### config.mk
export PLATFORM = asap7
export DESIGN_NAME = sha256_padder
export DESIGN_NICKNAME = d
export VERILOG_FILES = /design/src/rtl/sha256_pkg.sv /design/src/rtl/sha256_padder.sv
export SDC_FILE = /design/constraint.sdc
export NUM_CORES = 1
export LEC_CHECK = 0
export ABC_AREA = 1
export BUFFER_PORTS_ARGS = -buffer_cell BUFx4_ASAP7_75t_R
export CAP_MARGIN = 25
export CORE_MARGIN = 1.2
export CORE_UTILIZATION = 40
export CORNER = WC
export DETAILED_ROUTE_END_ITERATION = 6
export GPL_ROUTABILITY_DRIVEN = 1
export GPL_TIMING_DRIVEN = 0
export MAX_ROUTING_LAYER = M5
export PLACE_DENSITY = 0.66
export SLEW_MARGIN = 30
export SYNTH_ARGS = -nofsm -noshare
export SYNTH_HDL_FRONTEND = slang
export SYNTH_SLANG_ARGS = --single-unit
### constraint.sdc
# times in ps, capacitances in fF
create_clock -name wb_clk_i -period 790 [get_ports wb_clk_i]
set_input_delay 79 -clock wb_clk_i [delete_from_list [all_inputs] [get_ports wb_clk_i]]
set_output_delay 79 -clock wb_clk_i [all_outputs]
set_load 2 [all_outputs]
### src/rtl/sha256_pkg.sv
// Shared definitions for the SHA-256 message padder: FSM encoding, padding
// constants and a byte-lane insertion helper.
package sha256_pkg;

    typedef enum logic [2:0] {
        DATA   = 3'd0,
        PAD    = 3'd1,
        ZERO   = 3'd2,
        LEN_HI = 3'd3,
        LEN_LO = 3'd4
    } pad_state_t;

    localparam logic [7:0]       PAD_BYTE      = 8'h80;
    localparam int               WORDS_PER_BLK = 16;
    localparam int               IDX_W         = $clog2(WORDS_PER_BLK);
    localparam logic [IDX_W-1:0] LEN_HI_IDX    = IDX_W'(14);
    // Last index at which zero fill may still be emitted before the length
    localparam logic [IDX_W-1:0] ZERO_END_IDX  = LEN_HI_IDX - IDX_W'(1);
    localparam logic [IDX_W-1:0] LAST_IDX      = IDX_W'(WORDS_PER_BLK - 1);

    // Write byte b into big-endian lane 'lane' of word w (lane 0 = bits 31:24)
    function automatic logic [31:0] put_byte(input logic [31:0] w,
                                             input logic [1:0]  lane,
                                             input logic [7:0]  b);
        logic [31:0] r;
        r = w;
        case (lane)
            2'd0:    r[31:24] = b;
            2'd1:    r[23:16] = b;
            2'd2:    r[15:8]  = b;
            default: r[7:0]   = b;
        endcase
        return r;
    endfunction

endpackage

### src/rtl/sha256_padder.sv
// SHA-256 message padder. Packs an incoming byte stream into big-endian
// 32-bit words, appends the 0x80 marker, zero fill and the 64-bit message
// bit length, and hands 16-word blocks to a downstream hash core over a
// valid/ready interface with a one-deep registered output.
module sha256_padder
    import sha256_pkg::*;
#(
    parameter int LEN_W = 64
) (
    input  logic             wb_clk_i,
    input  logic             wb_rst_i,
    input  logic             in_valid,
    output logic             in_ready,
    input  logic [7:0]       in_data,
    input  logic             in_last,
    output logic             out_valid,
    input  logic             out_ready,
    output logic [31:0]      out_data,
    output logic [IDX_W-1:0] out_idx,
    output logic             out_blk_last,
    output logic             out_msg_last,
    output logic             busy
);

    pad_state_t       r_state;
    logic [31:0]      r_word;      // partially packed word, unused lanes zero
    logic [1:0]       r_lane;      // next byte lane to fill
    logic [IDX_W-1:0] r_idx;       // index the next emitted word will carry
    logic [LEN_W-1:0] r_cnt;       // accepted byte count for this message
    logic             r_rst_done;  // low until the first edge after reset

    logic             w_out_free;
    logic             w_accept;
    logic [31:0]      w_word_in;
    logic [31:0]      w_word_pad;
    logic [LEN_W-1:0] w_len;
    pad_state_t       w_fill_state;
    logic             w_emit;
    logic [31:0]      w_emit_data;
    logic             w_emit_msg_last;

    // The output register can take a new word when empty or being drained
    assign w_out_free = !out_valid || out_ready;
    assign in_ready   = r_rst_done && (r_state == DATA) && w_out_free;
    assign w_accept   = in_valid && in_ready;

    // Current word with the incoming byte placed in its lane
    assign w_word_in  = put_byte(r_word, r_lane, in_data);
    // Final partial word: marker goes in the lane after the last byte; a
    // full final word carries no marker (it follows as a separate word)
    assign w_word_pad = (r_lane == 2'd3) ? w_word_in
                                         : put_byte(w_word_in, r_lane + 2'd1, PAD_BYTE);

    // Bit length is the byte count times eight, wrapping modulo 2^LEN_W
    assign w_len = {r_cnt[LEN_W-4:0], 3'b000};

    // After emitting the word at r_idx, the length goes out once index 14
    // is next; otherwise zero fill continues (possibly into a new block)
    assign w_fill_state = (r_idx == ZERO_END_IDX) ? LEN_HI : ZERO;

    // Choose the word, if any, that is loaded into the output register
    always_comb begin
        w_emit          = 1'b0;
        w_emit_data     = '0;
        w_emit_msg_last = 1'b0;
        case (r_state)
            DATA: begin
                if (w_accept && in_last) begin
                    w_emit      = 1'b1;
                    w_emit_data = w_word_pad;
                end else if (w_accept && (r_lane == 2'd3)) begin
                    w_emit      = 1'b1;
                    w_emit_data = w_word_in;
                end
            end
            PAD: begin
                w_emit      = w_out_free;
                w_emit_data = {PAD_BYTE, 24'h000000};
            end
            ZERO: begin
                w_emit      = w_out_free;
                w_emit_data = '0;
            end
            LEN_HI: begin
                w_emit      = w_out_free;
                w_emit_data = w_len[63:32];
            end
            LEN_LO: begin
                w_emit          = w_out_free;
                w_emit_data     = w_len[31:0];
                w_emit_msg_last = 1'b1;
            end
            default: begin
                w_emit = 1'b0;
            end
        endcase
    end

    // Padding FSM with inline byte packer, byte counter and output register
    always_ff @(posedge wb_clk_i or posedge wb_rst_i) begin
        if (wb_rst_i) begin
            r_state      <= DATA;
            r_word       <= '0;
            r_lane       <= '0;
            r_idx        <= '0;
            r_cnt        <= '0;
            r_rst_done   <= 1'b0;
            out_valid    <= 1'b0;
            out_data     <= '0;
            out_idx      <= '0;
            out_blk_last <= 1'b0;
            out_msg_last <= 1'b0;
            busy         <= 1'b0;
        end else begin
            r_rst_done <= 1'b1;

            // Byte packing and counting
            if (w_accept) begin
                r_cnt <= r_cnt + LEN_W'(1);
                if (in_last || (r_lane == 2'd3)) begin
                    r_word <= '0;
                    r_lane <= '0;
                end else begin
                    r_word <= w_word_in;
                    r_lane <= r_lane + 2'd1;
                end
            end

            // State transitions
            case (r_state)
                DATA: begin
                    if (w_accept && in_last)
                        r_state <= (r_lane == 2'd3) ? PAD : w_fill_state;
                end
                PAD, ZERO: begin
                    if (w_out_free)
                        r_state <= w_fill_state;
                end
                LEN_HI: begin
                    if (w_out_free)
                        r_state <= LEN_LO;
                end
                LEN_LO: begin
                    if (w_out_free) begin
                        r_state <= DATA;
                        r_cnt   <= '0;
                    end
                end
                default: r_state <= DATA;
            endcase

            // Output register: retire on handshake, reload on emit
            if (out_valid && out_ready)
                out_valid <= 1'b0;
            if (w_emit) begin
                out_valid    <= 1'b1;
                out_data     <= w_emit_data;
                out_idx      <= r_idx;
                out_blk_last <= (r_idx == LAST_IDX);
                out_msg_last <= w_emit_msg_last;
                r_idx        <= r_idx + IDX_W'(1);
            end

            // Busy spans first accepted byte to acceptance of the last word
            if (w_accept)
                busy <= 1'b1;
            else if (out_valid && out_ready && out_msg_last)
                busy <= 1'b0;
        end
    end

endmodule

# Yosys cells after proc, flatten, opt, wreduce, memory -nomap -nowiden
# Index checks and enable logic that the tools add are counted.
[word_totals]
regBits = 146
input_bits = 13
out_inout_bits = 41
[op_classes]
add_sub_neg = 3
n_eq_ne = 15
mux = 32
n_reduce_logical = 20
[op_table]
columns = ["op", "count"]
rows = [
  ["64-bit two-way mux", 3],
  ["32-bit two-way mux", 4],
  ["32-bit case mux with 4 select lines", 1],
  ["64-bit by 1-bit adder with 64-bit output (second input constant)", 1],
  ["8-bit two-way mux", 8],
  ["3-bit two-way mux", 4],
  ["3-bit case mux with 4 select lines", 1],
  ["4-bit equality test (second input constant)", 2],
  ["1-bit two-way mux", 8],
  ["1-bit logical AND", 7],
  ["2-bit equality test (second input constant)", 3],
  ["3-bit by 2-bit equality test with 1-bit output (second input constant)", 2],
  ["2-bit != test (second input constant)", 3],
  ["3-bit OR reduction", 2],
  ["4-bit by 1-bit adder with 4-bit output (second input constant)", 1],
  ["2-bit by 1-bit equality test with 1-bit output (second input constant)", 2],
  ["2-bit zero test", 2],
  ["2-bit two-way mux", 2],
  ["4-bit AND reduction", 1],
  ["2-bit nonzero test", 2],
  ["4-bit OR reduction", 1],
  ["3-bit by 1-bit equality test with 1-bit output (second input constant)", 1],
  ["3-bit equality test (second input constant)", 1],
  ["3-bit zero test", 1],
  ["other kinds (6)", 7],
]

# Depth between registers and ports, before layout
# Gate-level depths: netlist of the first run.
[depth]
word_depth = 9
ltp_mapped = 10

# Worst setup path before layout of the first run
# Ideal clock, no wire load.
[synth_timing]
path_kind = "register to register"
from = "reg r_state[1]"
to = "reg out_data[7]"
setup_time_ps = 36.1
arrival_time_ps = 427.2
required_ps = 753.9
slack_ps = 326.7
path_stages_with_launch = 10
n_path_buf = 2
period_less_slack_ps = 463.3
path_cell_list = "DFFASRHQNx1 AND2x4 NAND2x2 NOR3x2 NAND2x2 NAND2x2 BUFx6f BUFx6f OA21x2 NAND2x2"
[synth_via]
elab_chain_len = 8
word_cells_on_any_way = 17
[synth_rtl]
columns = ["element", "line_no", "source"]
rows = [
  ["start: declaration", "sha256_padder.sv:25", "pad_state_t r_state;"],
  ["start signal: assignment", "sha256_padder.sv:133", "r_state <= (r_lane == 2'd3) ? PAD : w_fill_state;"],
  ["start signal: assignment", "sha256_padder.sv:137", "r_state <= w_fill_state;"],
  ["3-bit zero test", "sha256_padder.sv:44, sha256_padder.sv:66", ""],
  ["1-bit logical AND (2 in series)", "sha256_padder.sv:44", "assign in_ready = r_rst_done && (r_state == DATA) && w_out_free;"],
  ["1-bit logical AND", "sha256_padder.sv:45", "assign w_accept = in_valid && in_ready;"],
  ["1-bit logical AND", "sha256_padder.sv:71", "end else if (w_accept && (r_lane == 2'd3)) begin"],
  ["32-bit two-way mux or 1-bit two-way mux (tied branches)", "sha256_padder.sv:71", ""],
  ["32-bit two-way mux or 1-bit two-way mux (tied branches)", "sha256_padder.sv:68", "if (w_accept && in_last) begin"],
  ["32-bit case mux with 4 select lines or 1-bit case mux with 2 select lines (tied branches)", "sha256_padder.sv:66", "case (r_state)"],
  ["end signal: assignment", "sha256_padder.sv:157", "out_data <= w_emit_data;"],
  ["end: declaration", "sha256_padder.sv:18", "output logic [31:0] out_data,"],
]
# Parallel ways exist; a longest one is shown, timed or not.
# A chain may end at the register's enable or synchronous reset.

# Worst setup path after layout of the first run
[layout_timing]
from = "reg r_state[1]"
to = "reg r_cnt[40]"
[layout_via]
elab_chain_len = 7
word_cells_on_any_way = 8
[layout_rtl]
columns = ["element", "line_no", "source"]
rows = [
  ["3-bit zero test", "sha256_padder.sv:44", ""],
  ["1-bit logical AND (2 in series)", "sha256_padder.sv:44", ""],
  ["1-bit logical AND", "sha256_padder.sv:45", ""],
  ["64-bit two-way mux", "sha256_padder.sv:118", "if (w_accept) begin"],
  ["64-bit two-way mux", "sha256_padder.sv:144", "if (w_out_free) begin"],
  ["64-bit two-way mux (*)", "sha256_padder.sv:130", "case (r_state)"],
  ["end signal: assignment", "sha256_padder.sv:119", "r_cnt <= r_cnt + LEN_W'(1);"],
  ["end: declaration", "sha256_padder.sv:29", "logic [LEN_W-1:0] r_cnt;"],
]
# Mark *: on every way between the ends. The rest lies on a longest branch, timed or not.

==> run summary, run 1 <==
CP Class - reg -> reg
DP Worst Slack - 259 ps
fraction of layout cells with a size suffix above 1 - 0.172
crit path DAT - 636 ps
Power Dens Cells - 5320 mW/mm2
Detailed Route WL - 3630 um
crit share post-route - 0.686
CTS tree - done
WL M4 - 384 um
Max Clock Skew - 8.30 ps
VDD IR-drop max - 0.00209 V
FF+latch count, synth - 143
WL/cell - 2.49 um
# Post-CTS Setup Buffers - 0
Yosys cell types - 39
first-pass GRT wire length - 5410 um
DIE WIDTH - 21.1 um
commonest non-fill, non-tap cells in the layout - 209 x NOR2x1, 149 x INVx1, 144 x TIEHIx1
H-tree depth - 4
R2R depth - 8
IO buf count - 53
LEAKAGE - 1630 nW
CTS Buffer Depth - 2
Synth async-reset ratio - 1.00
WHS Path Cells - 3
Starting Density - 0.408
status - finished clean
GPL Wtd Cong - 0.685
Overall Power - 867 uW
core area - 342 um2
GRT Total Usage - 0.130
Overflow after GRT - 0
die area - 444 um2
ys flop type - DFFASRHQNx1
Seq/Total Area, Yosys - 0.388
Worst-Margin Slew - 123 ps
Top Metal Used - M5
Slew HR - 0.616
worst hold slack - 9.87 ps
CP max FO - 10
yosys warns - 1
CP endpoint kind - register
Post-Syn Area - 140 um2
clk root buf - BUFx4
largest net degree at the start of global routing - 29
M2 WL - 1440 um
final setup violation count - 0
crit path time final - 542 ps
antenna viol nets, final - 0
syn_area_per_cell - 0.129 um2
CP Data Required Time - 885 ps
vias - 10600
post-DP HPWL - 2860 um
Num CTS Buffers - 17
setup ws final - 248 ps
fill count - 1806
RSZ-0062 raised after global routing - false
Clock Sinks - 143
max cap viols - 0
Fmax - 1850 MHz
vias in the first global route - 9282
Area Overhead vs Synth - 16.8%
Pre-Repair DR Iteration Count - 4
io pins - 54
Mapped Cells - 1084
final slew viol count - 0
Die Ht - 21.1 um
most common cell after layout, fill and taps aside - NOR2x1
Nets - 1320
Detail Route M3 WL - 1760 um
post-cts sizing count - 0
# DRC - 0
startpoint types - register
Rows - 68
Starting DRT DRC Count - 195
Antenna Cells - 0
worst hold path class - in -> reg
later-pin clock latency in the skew report - 130 ps
Clock transition at path regs - 26 ps
Final Hold Viols - 0
Via density - 7.26
registers in the layout, summed over array words and instances, names as in the netlist:
register / count
busy: 1
out_blk_last: 1
out_data: 32
out_idx: 4
out_msg_last: 1
out_valid: 1
r_cnt: 61
r_idx: 4
r_lane: 2
r_rst_done: 1
r_state: 3
r_word: 32
cells by family after synthesis:
logic type                count (synthesis)  synth area share
and+or+nand+nor                         484             0.326
AOI/OAI and AO/OA                       246             0.192
buffers and inverters                   195            0.0761
DFF                                     143             0.388
xor gates and xnor gates                 15            0.0173
other                                     1          0.000313
worst max-delay path, cell delays in order (launching register included):
cell,delay [ps]
DFFASRHQNx1,127
AND2x4,58
NAND2x1,29
BUFx3,56
NOR2x2,56
INVx2,60
BUFx4f,62
OAI21x1,27
AOI21x1,22
final cells by class:
class | count | area [um2] | area share
plain buffers | 38 | 3.63 | 0.0223
inverters | 157 | 7.04 | 0.0432
clock inverters | 12 | 1.82 | 0.0112
well taps | 136 | 3.97 | 0.0243
clock buffers | 20 | 3.95 | 0.0242
multi-input cells | 745 | 74.7 | 0.458
repair buffers | 61 | 7.36 | 0.0452
tie cells | 144 | 6.30 | 0.0386
flip-flops and latches | 143 | 54.2 | 0.333
layer usage:
metal | track usage | up-vias
M1 | - | 3801
M2 | 0.253 | 6035
M3 | 0.197 | 670
M4 | 0.0242 | 58
M5 | 0.0144 | 0
M6 | - | 0
M7 | - | -
report_power, final:
group	switching (mW)	leakage [nW]	internal (mW)	total, mW
sequential	0.0586	302	0.234	0.293
clock	0.0764	101	0.0888	0.165
combinational	0.232	1220	0.175	0.408
synth_stat cells, types with 4 or more instances:
cell type	count	area [um2]
NOR3x1	8	1.28
DFFASRHQNx1	143	54.2
AOI21x1	65	7.58
INVx2	5	0.292
INVx1	150	6.56
BUFx6f	6	0.875
AND4x1	4	0.408
OR3x1	33	2.89
NAND2x1	108	9.45
AND2x2	31	2.71
NOR2x1	209	18.3
XOR2x2	14	2.25
AO32x1	24	2.80
NAND2x2	8	1.17
NAND3x1	19	3.05
OA21x2	22	2.25
BUFx2	21	1.53
AO21x1	68	5.95
OAI21x1	52	6.07
NOR2x2	6	0.875
OAI22x1	6	0.875
BUFx3	7	0.612
AND3x1	52	4.55
final timing paths:
| check | from | to | slack [ps] |
|---|---|---|---|
| worst min-delay path | out_ready | busy$_DFFE_PP0P_ | 10 |
| worst min register to register | r_word[9]$_DFFE_PP0P_ | r_word[9]$_DFFE_PP0P_ | 81 |
| min in group asynchronous | wb_rst_i | out_data[28]$_DFFE_PP0P_ | 25 |
| max in group asynchronous | wb_rst_i | out_data[9]$_DFFE_PP0P_ | 598 |
| worst max register to register | r_state[1]$_DFFE_PP0P_ | r_cnt[40]$_DFF_PP0_ | 248 |
| worst max-delay path | r_state[1]$_DFFE_PP0P_ | r_cnt[40]$_DFF_PP0_ | 248 |
timing repair:
action,CTS,global route
endpoints found under the setup margin,0,0
hold buffers,2,0
endpoints found under the hold margin,7,0
through the flow:
stage | cell area, um2 | utilization | setup TNS, ps | std cells
after floorplan | 146 | - | 0 | 1227
after global placement | 155 | 0.454 | -31400 | 1416
after detailed placement | 157 | 0.459 | 0 | 1422
after CTS | 163 | 0.477 | 0 | 1456
after global routing | 163 | 0.477 | 0 | 1456
final | 163 | 0.477 | 0 | 1456
Power figures use the tool's default switching activity.
==> run 2, diff against run 1 <==
- PLACE_DENSITY: 0.66 -> 0.68
- clock period: 790 -> 484 ps (I/O delays scaled with it)
==> run 2 against run 1 <==
First-iteration DRC count up 32%. Core utilization grew 0.64 points. Final area up 1.3%. Register-to-register slack worse by 240 ps. Critical path type unchanged. Die area unchanged. Critical endpoint is now out_data[16]$_DFFE_PP0P_. Setup slack worse by 240 ps. Critical path depth is the same. Combinational power is 68% higher.
==> run summary, run 2 (synthesized netlist as in run 1, its figures left out) <==
most common cell after layout, fill and taps aside - NOR2x1
final setup violation count - 0 (unchanged)
io pins - 54 (unchanged)
RSZ-0062 raised after global routing - false
Nets - 1348 (+2.1%)
Die Ht - 21.1 um (unchanged)
antenna viol nets, final - 0 (unchanged)
Clock transition at path regs - 25 ps (about the same)
flop2flop setup slack - 11 ps (-237 ps)
crit share post-route - 0.977 (+0.291)
CP max stage delay - 111 ps (-16 ps)
later-pin clock latency in the skew report - 129 ps (about the same)
Max Clock Skew - 8.09 ps (-0.213 ps)
Overflow after GRT - 0 (unchanged)
crit path time final - 473 ps (-68.7 ps)
IO buf count - 53 (unchanged)
max cap viols - 0 (unchanged)
CP Class - reg -> reg
vias - 10700 (+1.5%)
GRT Total Usage - 0.129 (-0.00101)
Setup TNS Final - 0 ps (unchanged)
vias in the first global route - 9167 (-1.2%)
first-pass GRT wire length - 5340 um (-1.4%)
crit path max-delay cell type - DFFASRHQNx1
CP endpoint kind - register
Power Dens Cells - 8650 mW/mm2 (+63%)
H-tree depth - 4 (unchanged)
Fmax - 2110 MHz (+15%)
Placed Area - 157 um2 (-0.32%)
clk root buf - BUFx4
worst hold path class - in -> reg
Worst-Margin Slew - 116 ps (-6.81 ps)
dpl cells - 1420 (-0.14%)
CTS Buffer Depth - 2 (unchanged)
startpoint types - register
Antenna Cells - 0 (unchanged)
Num CTS Buffers - 17 (unchanged)
Clock Sinks - 143 (unchanged)
Via density - 7.22 (-0.46%)
Finished Layout Cells - 1484 (+1.9%)
crit path DAT - 591 ps (-45 ps)
Detailed Route WL - 3600 um (-0.91%)
Starting DRT DRC Count - 258 (+32%)
CTS tree - done
Design Area, Final - 165 um2 (+1.3%)
DIE WIDTH - 21.1 um (unchanged)
biggest registers after layout - r_cnt: 61 flops, out_data: 32 flops, r_word: 32 flops
post-DP HPWL - 2810 um (-1.7%)
Rows - 68 (unchanged)
commonest non-fill, non-tap cells in the layout - 204 x NOR2x1, 148 x INVx1, 144 x TIEHIx1
# DRC - 0 (unchanged)
largest net degree at the start of global routing - 41 (+41%)
Slew HR - 0.637 (+0.0213)
LEAKAGE - 1680 nW (+3.0%)
GPL Wtd Cong - 0.675 (-1.5%)
die area - 444 um2 (unchanged)
Starting Density - 0.408 (unchanged)
final slew viol count - 0 (unchanged)
VDD IR-drop max - 0.00318 V (+52%)
WL/cell - 2.43 um (-2.8%)
max FFs per register - 61 (unchanged)
CP Data Required Time - 602 ps (-283 ps)
CP max FO - 10 (unchanged)
status - finished clean
Pre-Repair DR Iteration Count - 4 (unchanged)
fill count - 1741 (-3.6%)
Biggest register - r_cnt
Final Hold Viols - 0 (unchanged)
worst-path cell chain - BUFx2 -> INVx1 -> NOR2x1 -> INVx1 -> AO21x1 -> NOR2x1 -> AOI21x1 -> AOI21x1
Area Overhead vs Synth - 18.3%
core area - 342 um2 (unchanged)
fraction of layout cells with a size suffix above 1 - 0.198 (+0.0261)
## run 2: cell count changes in the layout (fill, tap and decap cells not counted), moves of 3 or more
cell | previous run | this run
BUFx2 | 23 | 50
BUFx3 | 7 | 13
INVx4 | 7 | 3
NAND2x1 | 108 | 105
NAND2x2 | 8 | 11
NOR2x1 | 209 | 204
NOR2x2 | 6 | 11
## run 2: where the power goes
| group | switching, mW | leakage [nW] | internal (mW) |
|---|---|---|---|
| Sequential | 0.0905 | 302 | 0.383 |
| Combinational | 0.388 | 1270 | 0.297 |
| Clock | 0.112 | 102 | 0.157 |
| Total | 0.591 | 1680 | 0.836 |
## run 2: worst paths after layout
| kind | startpoint | to | depth (start not counted) |
|---|---|---|---|
| worst max-delay path | r_lane[1]$_DFFE_PP0P_ | out_data[16]$_DFFE_PP0P_ | 8 |
| worst max register to register | r_lane[1]$_DFFE_PP0P_ | out_data[16]$_DFFE_PP0P_ | 8 |
| min in group asynchronous | wb_rst_i | r_word[1]$_DFFE_PP0P_ | 5 |
| max in group asynchronous | wb_rst_i | r_cnt[37]$_DFF_PP0_ | 7 |
| worst min-delay path | in_last | r_lane[0]$_DFFE_PP0P_ | 5 |
| worst min register to register | r_word[23]$_DFFE_PP0P_ | r_word[23]$_DFFE_PP0P_ | 1 |
## run 2: final cells by class
class                      instances  area (um2)  area share
inverter                         157        7.12      0.0431
tap                              136        3.97      0.0240
clock buffer                      26        4.62      0.0280
tie                              144        6.30      0.0381
buffer                            38        3.69      0.0223
sequential                       143        54.2       0.328
clock inverter                     6       0.554     0.00335
timing repair buffer              89        9.16      0.0554
multi-input combinational        745        75.6       0.457
## run 2: per-layer routing
layer  track usage  routed length, um  share of wire
M2           0.249               1390           0.39
M3           0.194               1720           0.48
M4          0.0265                432           0.12
M5          0.0161                 54          0.015
M6               -                  0              0
M7               -                  0              0
## run 2: critical path, delay by kind of cell (launching register included)
kind / cells / cell delay, ps
DFF: 1 / 111
buffers and inverters: 3 / 178
and+or+nand+nor: 2 / 75
AOI/OAI and AO/OA: 3 / 95
## run 2: per-stage QoR
step	setup WS (ps)	total power, mW	hold slack [ps]	util
6_report	11.1	1.43	9.61	0.483
5_1_grt	0.112	1.48	4.71	0.483
4_1_cts	1.14	1.42	0.928	0.478
3_5_place_dp	-49.8	1.14	75.0	0.458
3_3_place_gp	-53.8	1.13	80.7	0.454
2_1_floorplan	20.7	0.983	78.8	-
## run 2: repair_timing
action | CTS | global route
endpoints found under the hold margin | 41 | 3
setup endpoints to repair | 115 | 81
pin swaps | 3 | 2
resized for setup | 7 | 10
hold buffers | 6 | 3
setup buffers | 12 | 11
==> run 3, diff against run 2 <==
- clock period: 484 -> 410 ps (I/O delays scaled with it)
==> run 3 against run 2 <==
Final area grew 15%. Largest power group unchanged. The run now ends with negative setup slack unresolved. Sequential cell count unchanged. Count of clock-buffer cells in the layout down 3. Sequential power up 15%. Maximum frequency up 3.2%. Critical path type unchanged. Highest routed layer unchanged.
==> run summary, run 3 (synthesized netlist as in run 1, its figures left out) <==
status - finished with violations
failing checks - negative setup slack
clk root buf - BUFx4
dpl cells - 1420 (unchanged)
max FFs per register - 61 (unchanged)
Setup TNS Final - -2925 ps (-2925 ps)
VDD IR-drop max - 0.00520 V (+63%)
CTS Buffer Depth - 2 (unchanged)
largest net degree at the start of global routing - 39 (-4.9%)
most common cell after layout, fill and taps aside - NOR2x1
crit path max-delay cell type - DFFASRHQNx1
worst hold slack - 4.96 ps (-4.65 ps)
die area - 444 um2 (unchanged)
GRT Total Usage - 0.139 (+0.00989)
fin util - 0.556 (+0.0734)
worst setup path start - r_state[0]$_DFFE_PP0P_
DP Worst Slack - -121 ps (-71.1 ps)
worst-path cell chain - BUFx3 -> BUFx6f -> AO21x1 -> AO21x1 -> NAND2x2 -> BUFx6f -> BUFx6f -> AOI21x1 -> NAND2x1
Finished Layout Cells - 1648 (+11%)
launching point of the worst reg2reg path - r_state[0]$_DFFE_PP0P_
Slew HR - 0.646 (+0.00888)
crit path time final - 458 ps (-14.5 ps)
Worst Hold Launch - in_data[5]
io pins - 54 (unchanged)
fraction of layout cells with a size suffix above 1 - 0.342 (+0.144)
later-pin clock latency in the skew report - 129 ps (about the same)
CP Class - reg -> reg
crit-path most repeated cell - BUFx6f
setup ws final - -48.4 ps (-59.5 ps)
Power Dens Cells - 10200 mW/mm2 (+18%)
LEAKAGE - 2330 nW (+39%)
CP Data Required Time - 505 ps (-97 ps)
Worst-Margin Slew - 113 ps (-2.84 ps)
biggest registers after layout - r_cnt: 61 flops, out_data: 32 flops, r_word: 32 flops
post-DP HPWL - 2840 um (+1.3%)
first-pass GRT wire length - 5790 um (+8.5%)
H-tree depth - 4 (unchanged)
Final Hold Viols - 0 (unchanged)
antenna viol nets, final - 0 (unchanged)
Rows - 68 (unchanged)
Buf/Inv on CP - 4 (+1)
GPL Wtd Cong - 0.730 (+8.2%)
vias in the first global route - 10200 (+12%)
worst hold path class - in -> reg
Num CTS Buffers - 17 (unchanged)
vias - 11700 (+9.4%)
DIE WIDTH - 21.1 um (unchanged)
final setup violation count - 120 (+120)
commonest non-fill, non-tap cells in the layout - 161 x NOR2x1, 144 x TIEHIx1, 143 x DFFASRHQNx1
Pre-Repair DR Iteration Count - 4 (unchanged)
fill count - 1655 (-4.9%)
IO buf count - 53 (unchanged)
Antenna Cells - 0 (unchanged)
Overflow after GRT - 0 (unchanged)
Area Overhead vs Synth - 36.3%
final slew viol count - 0 (unchanged)
Max Clock Skew - 9.00 ps (+0.917 ps)
Clock Sinks - 143 (unchanged)
Biggest register - r_cnt
CP max FO - 10 (unchanged)
Starting Density - 0.408 (unchanged)
max cap viols - 0 (unchanged)
WL/cell - 2.43 um (+0.28%)
Via density - 7.12 (-1.4%)
RSZ-0062 raised after global routing - true
core area - 342 um2 (unchanged)
Nets - 1512 (+12%)
crit share post-route - 1.12 (+0.141)
Detailed Route WL - 4010 um (+11%)
critical path's top delay family - buffers and inverters
Die Ht - 21.1 um (unchanged)
Fmax - 2180 MHz (+3.2%)
Clock transition at path regs - 27 ps (+2 ps)
crit path DAT - 553 ps (-38 ps)
CP max stage delay - 104 ps (-7 ps)
startpoint types - register
CTS tree - done
CP endpoint kind - register
# DRC - 0 (unchanged)
Starting DRT DRC Count - 239 (-7.4%)
-- run 3: cell types whose count changed in the layout (fill, tap and decap cells not counted), moves of 9 or more --
cell | before | now
BUFx6f | 8 | 45
INVx2 | 4 | 13
NAND2x2 | 11 | 37
BUFx2 | 50 | 120
BUFx3 | 13 | 43
INVx1 | 148 | 135
NOR2x2 | 11 | 54
BUFx12f | 1 | 27
NAND2x1 | 105 | 79
NOR2x1 | 204 | 161
-- run 3: worst paths after layout --
check / to / slack [ps] / cells past startpoint
min reg2reg: r_word[21]$_DFFE_PP0P_ / 81 / 1
min in group asynchronous: out_data[1]$_DFFE_PP0P_ / 13 / 5
max in group asynchronous: r_cnt[37]$_DFF_PP0_ / 251 / 7
max reg2reg: out_data[23]$_DFFE_PP0P_ / -48 / 9
min: out_data[5]$_DFFE_PP0P_ / 5 / 5
max: out_data[23]$_DFFE_PP0P_ / -48 / 9
-- run 3: metal layers --
| layer | track usage | vias to the layer above | wire length, um |
|---|---|---|---|
| M5 | 0.0224 | 0 | 95 |
| M7 | - | - | 0 |
| M1 | - | 4183 | - |
| M4 | 0.0313 | 92 | 556 |
| M3 | 0.213 | 970 | 1950 |
| M6 | - | 0 | 0 |
| M2 | 0.256 | 6485 | 1410 |
-- run 3: power breakdown --
| group | switching, mW | internal, mW | total, mW |
|---|---|---|---|
| registers | 0.0951 | 0.452 | 0.547 |
| logic | 0.557 | 0.518 | 1.08 |
| clock network | 0.141 | 0.175 | 0.316 |
| total | 0.793 | 1.14 | 1.94 |
-- run 3: repair_timing --
item                                    CTS  global route
pin swaps                                89            65
setup buffers                           131            41
gates resized for setup                 173            88
endpoints found under the hold margin    46             4
cloned                                    9             7
hold buffers                              9             4
endpoints found under the setup margin  142           142
-- run 3: worst reg2reg max path: stages (launching register included) --
cell and delay, ps:
DFFASRHQNx1 104, BUFx3 45, BUFx6f 28, AO21x1 36
AO21x1 44, NAND2x2 29, BUFx6f 41, BUFx6f 46
AOI21x1 27, NAND2x1 24
-- run 3: final cells by class --
class | count | area, um2 | area share
Tap cell | 136 | 3.97 | 0.0208
Clock inverter | 9 | 0.904 | 0.00475
Clock buffer | 23 | 4.20 | 0.0221
Timing Repair Buffer | 254 | 26.7 | 0.140
Buffer | 36 | 6.04 | 0.0317
Inverter | 157 | 7.46 | 0.0392
Sequential cell | 143 | 54.2 | 0.285
Timing Repair inverter | 1 | 0.0729 | 0.000383
Multi-Input combinational cell | 745 | 80.4 | 0.423
Tie cell | 144 | 6.30 | 0.0331
-- run 3: through the flow --
step | power [mW] | instance area, um2
floorplan | 1.17 | 147
global placement | 1.34 | 156
detailed placement | 1.35 | 157
CTS | 1.86 | 182
global route | 2.00 | 190
finish | 1.94 | 190
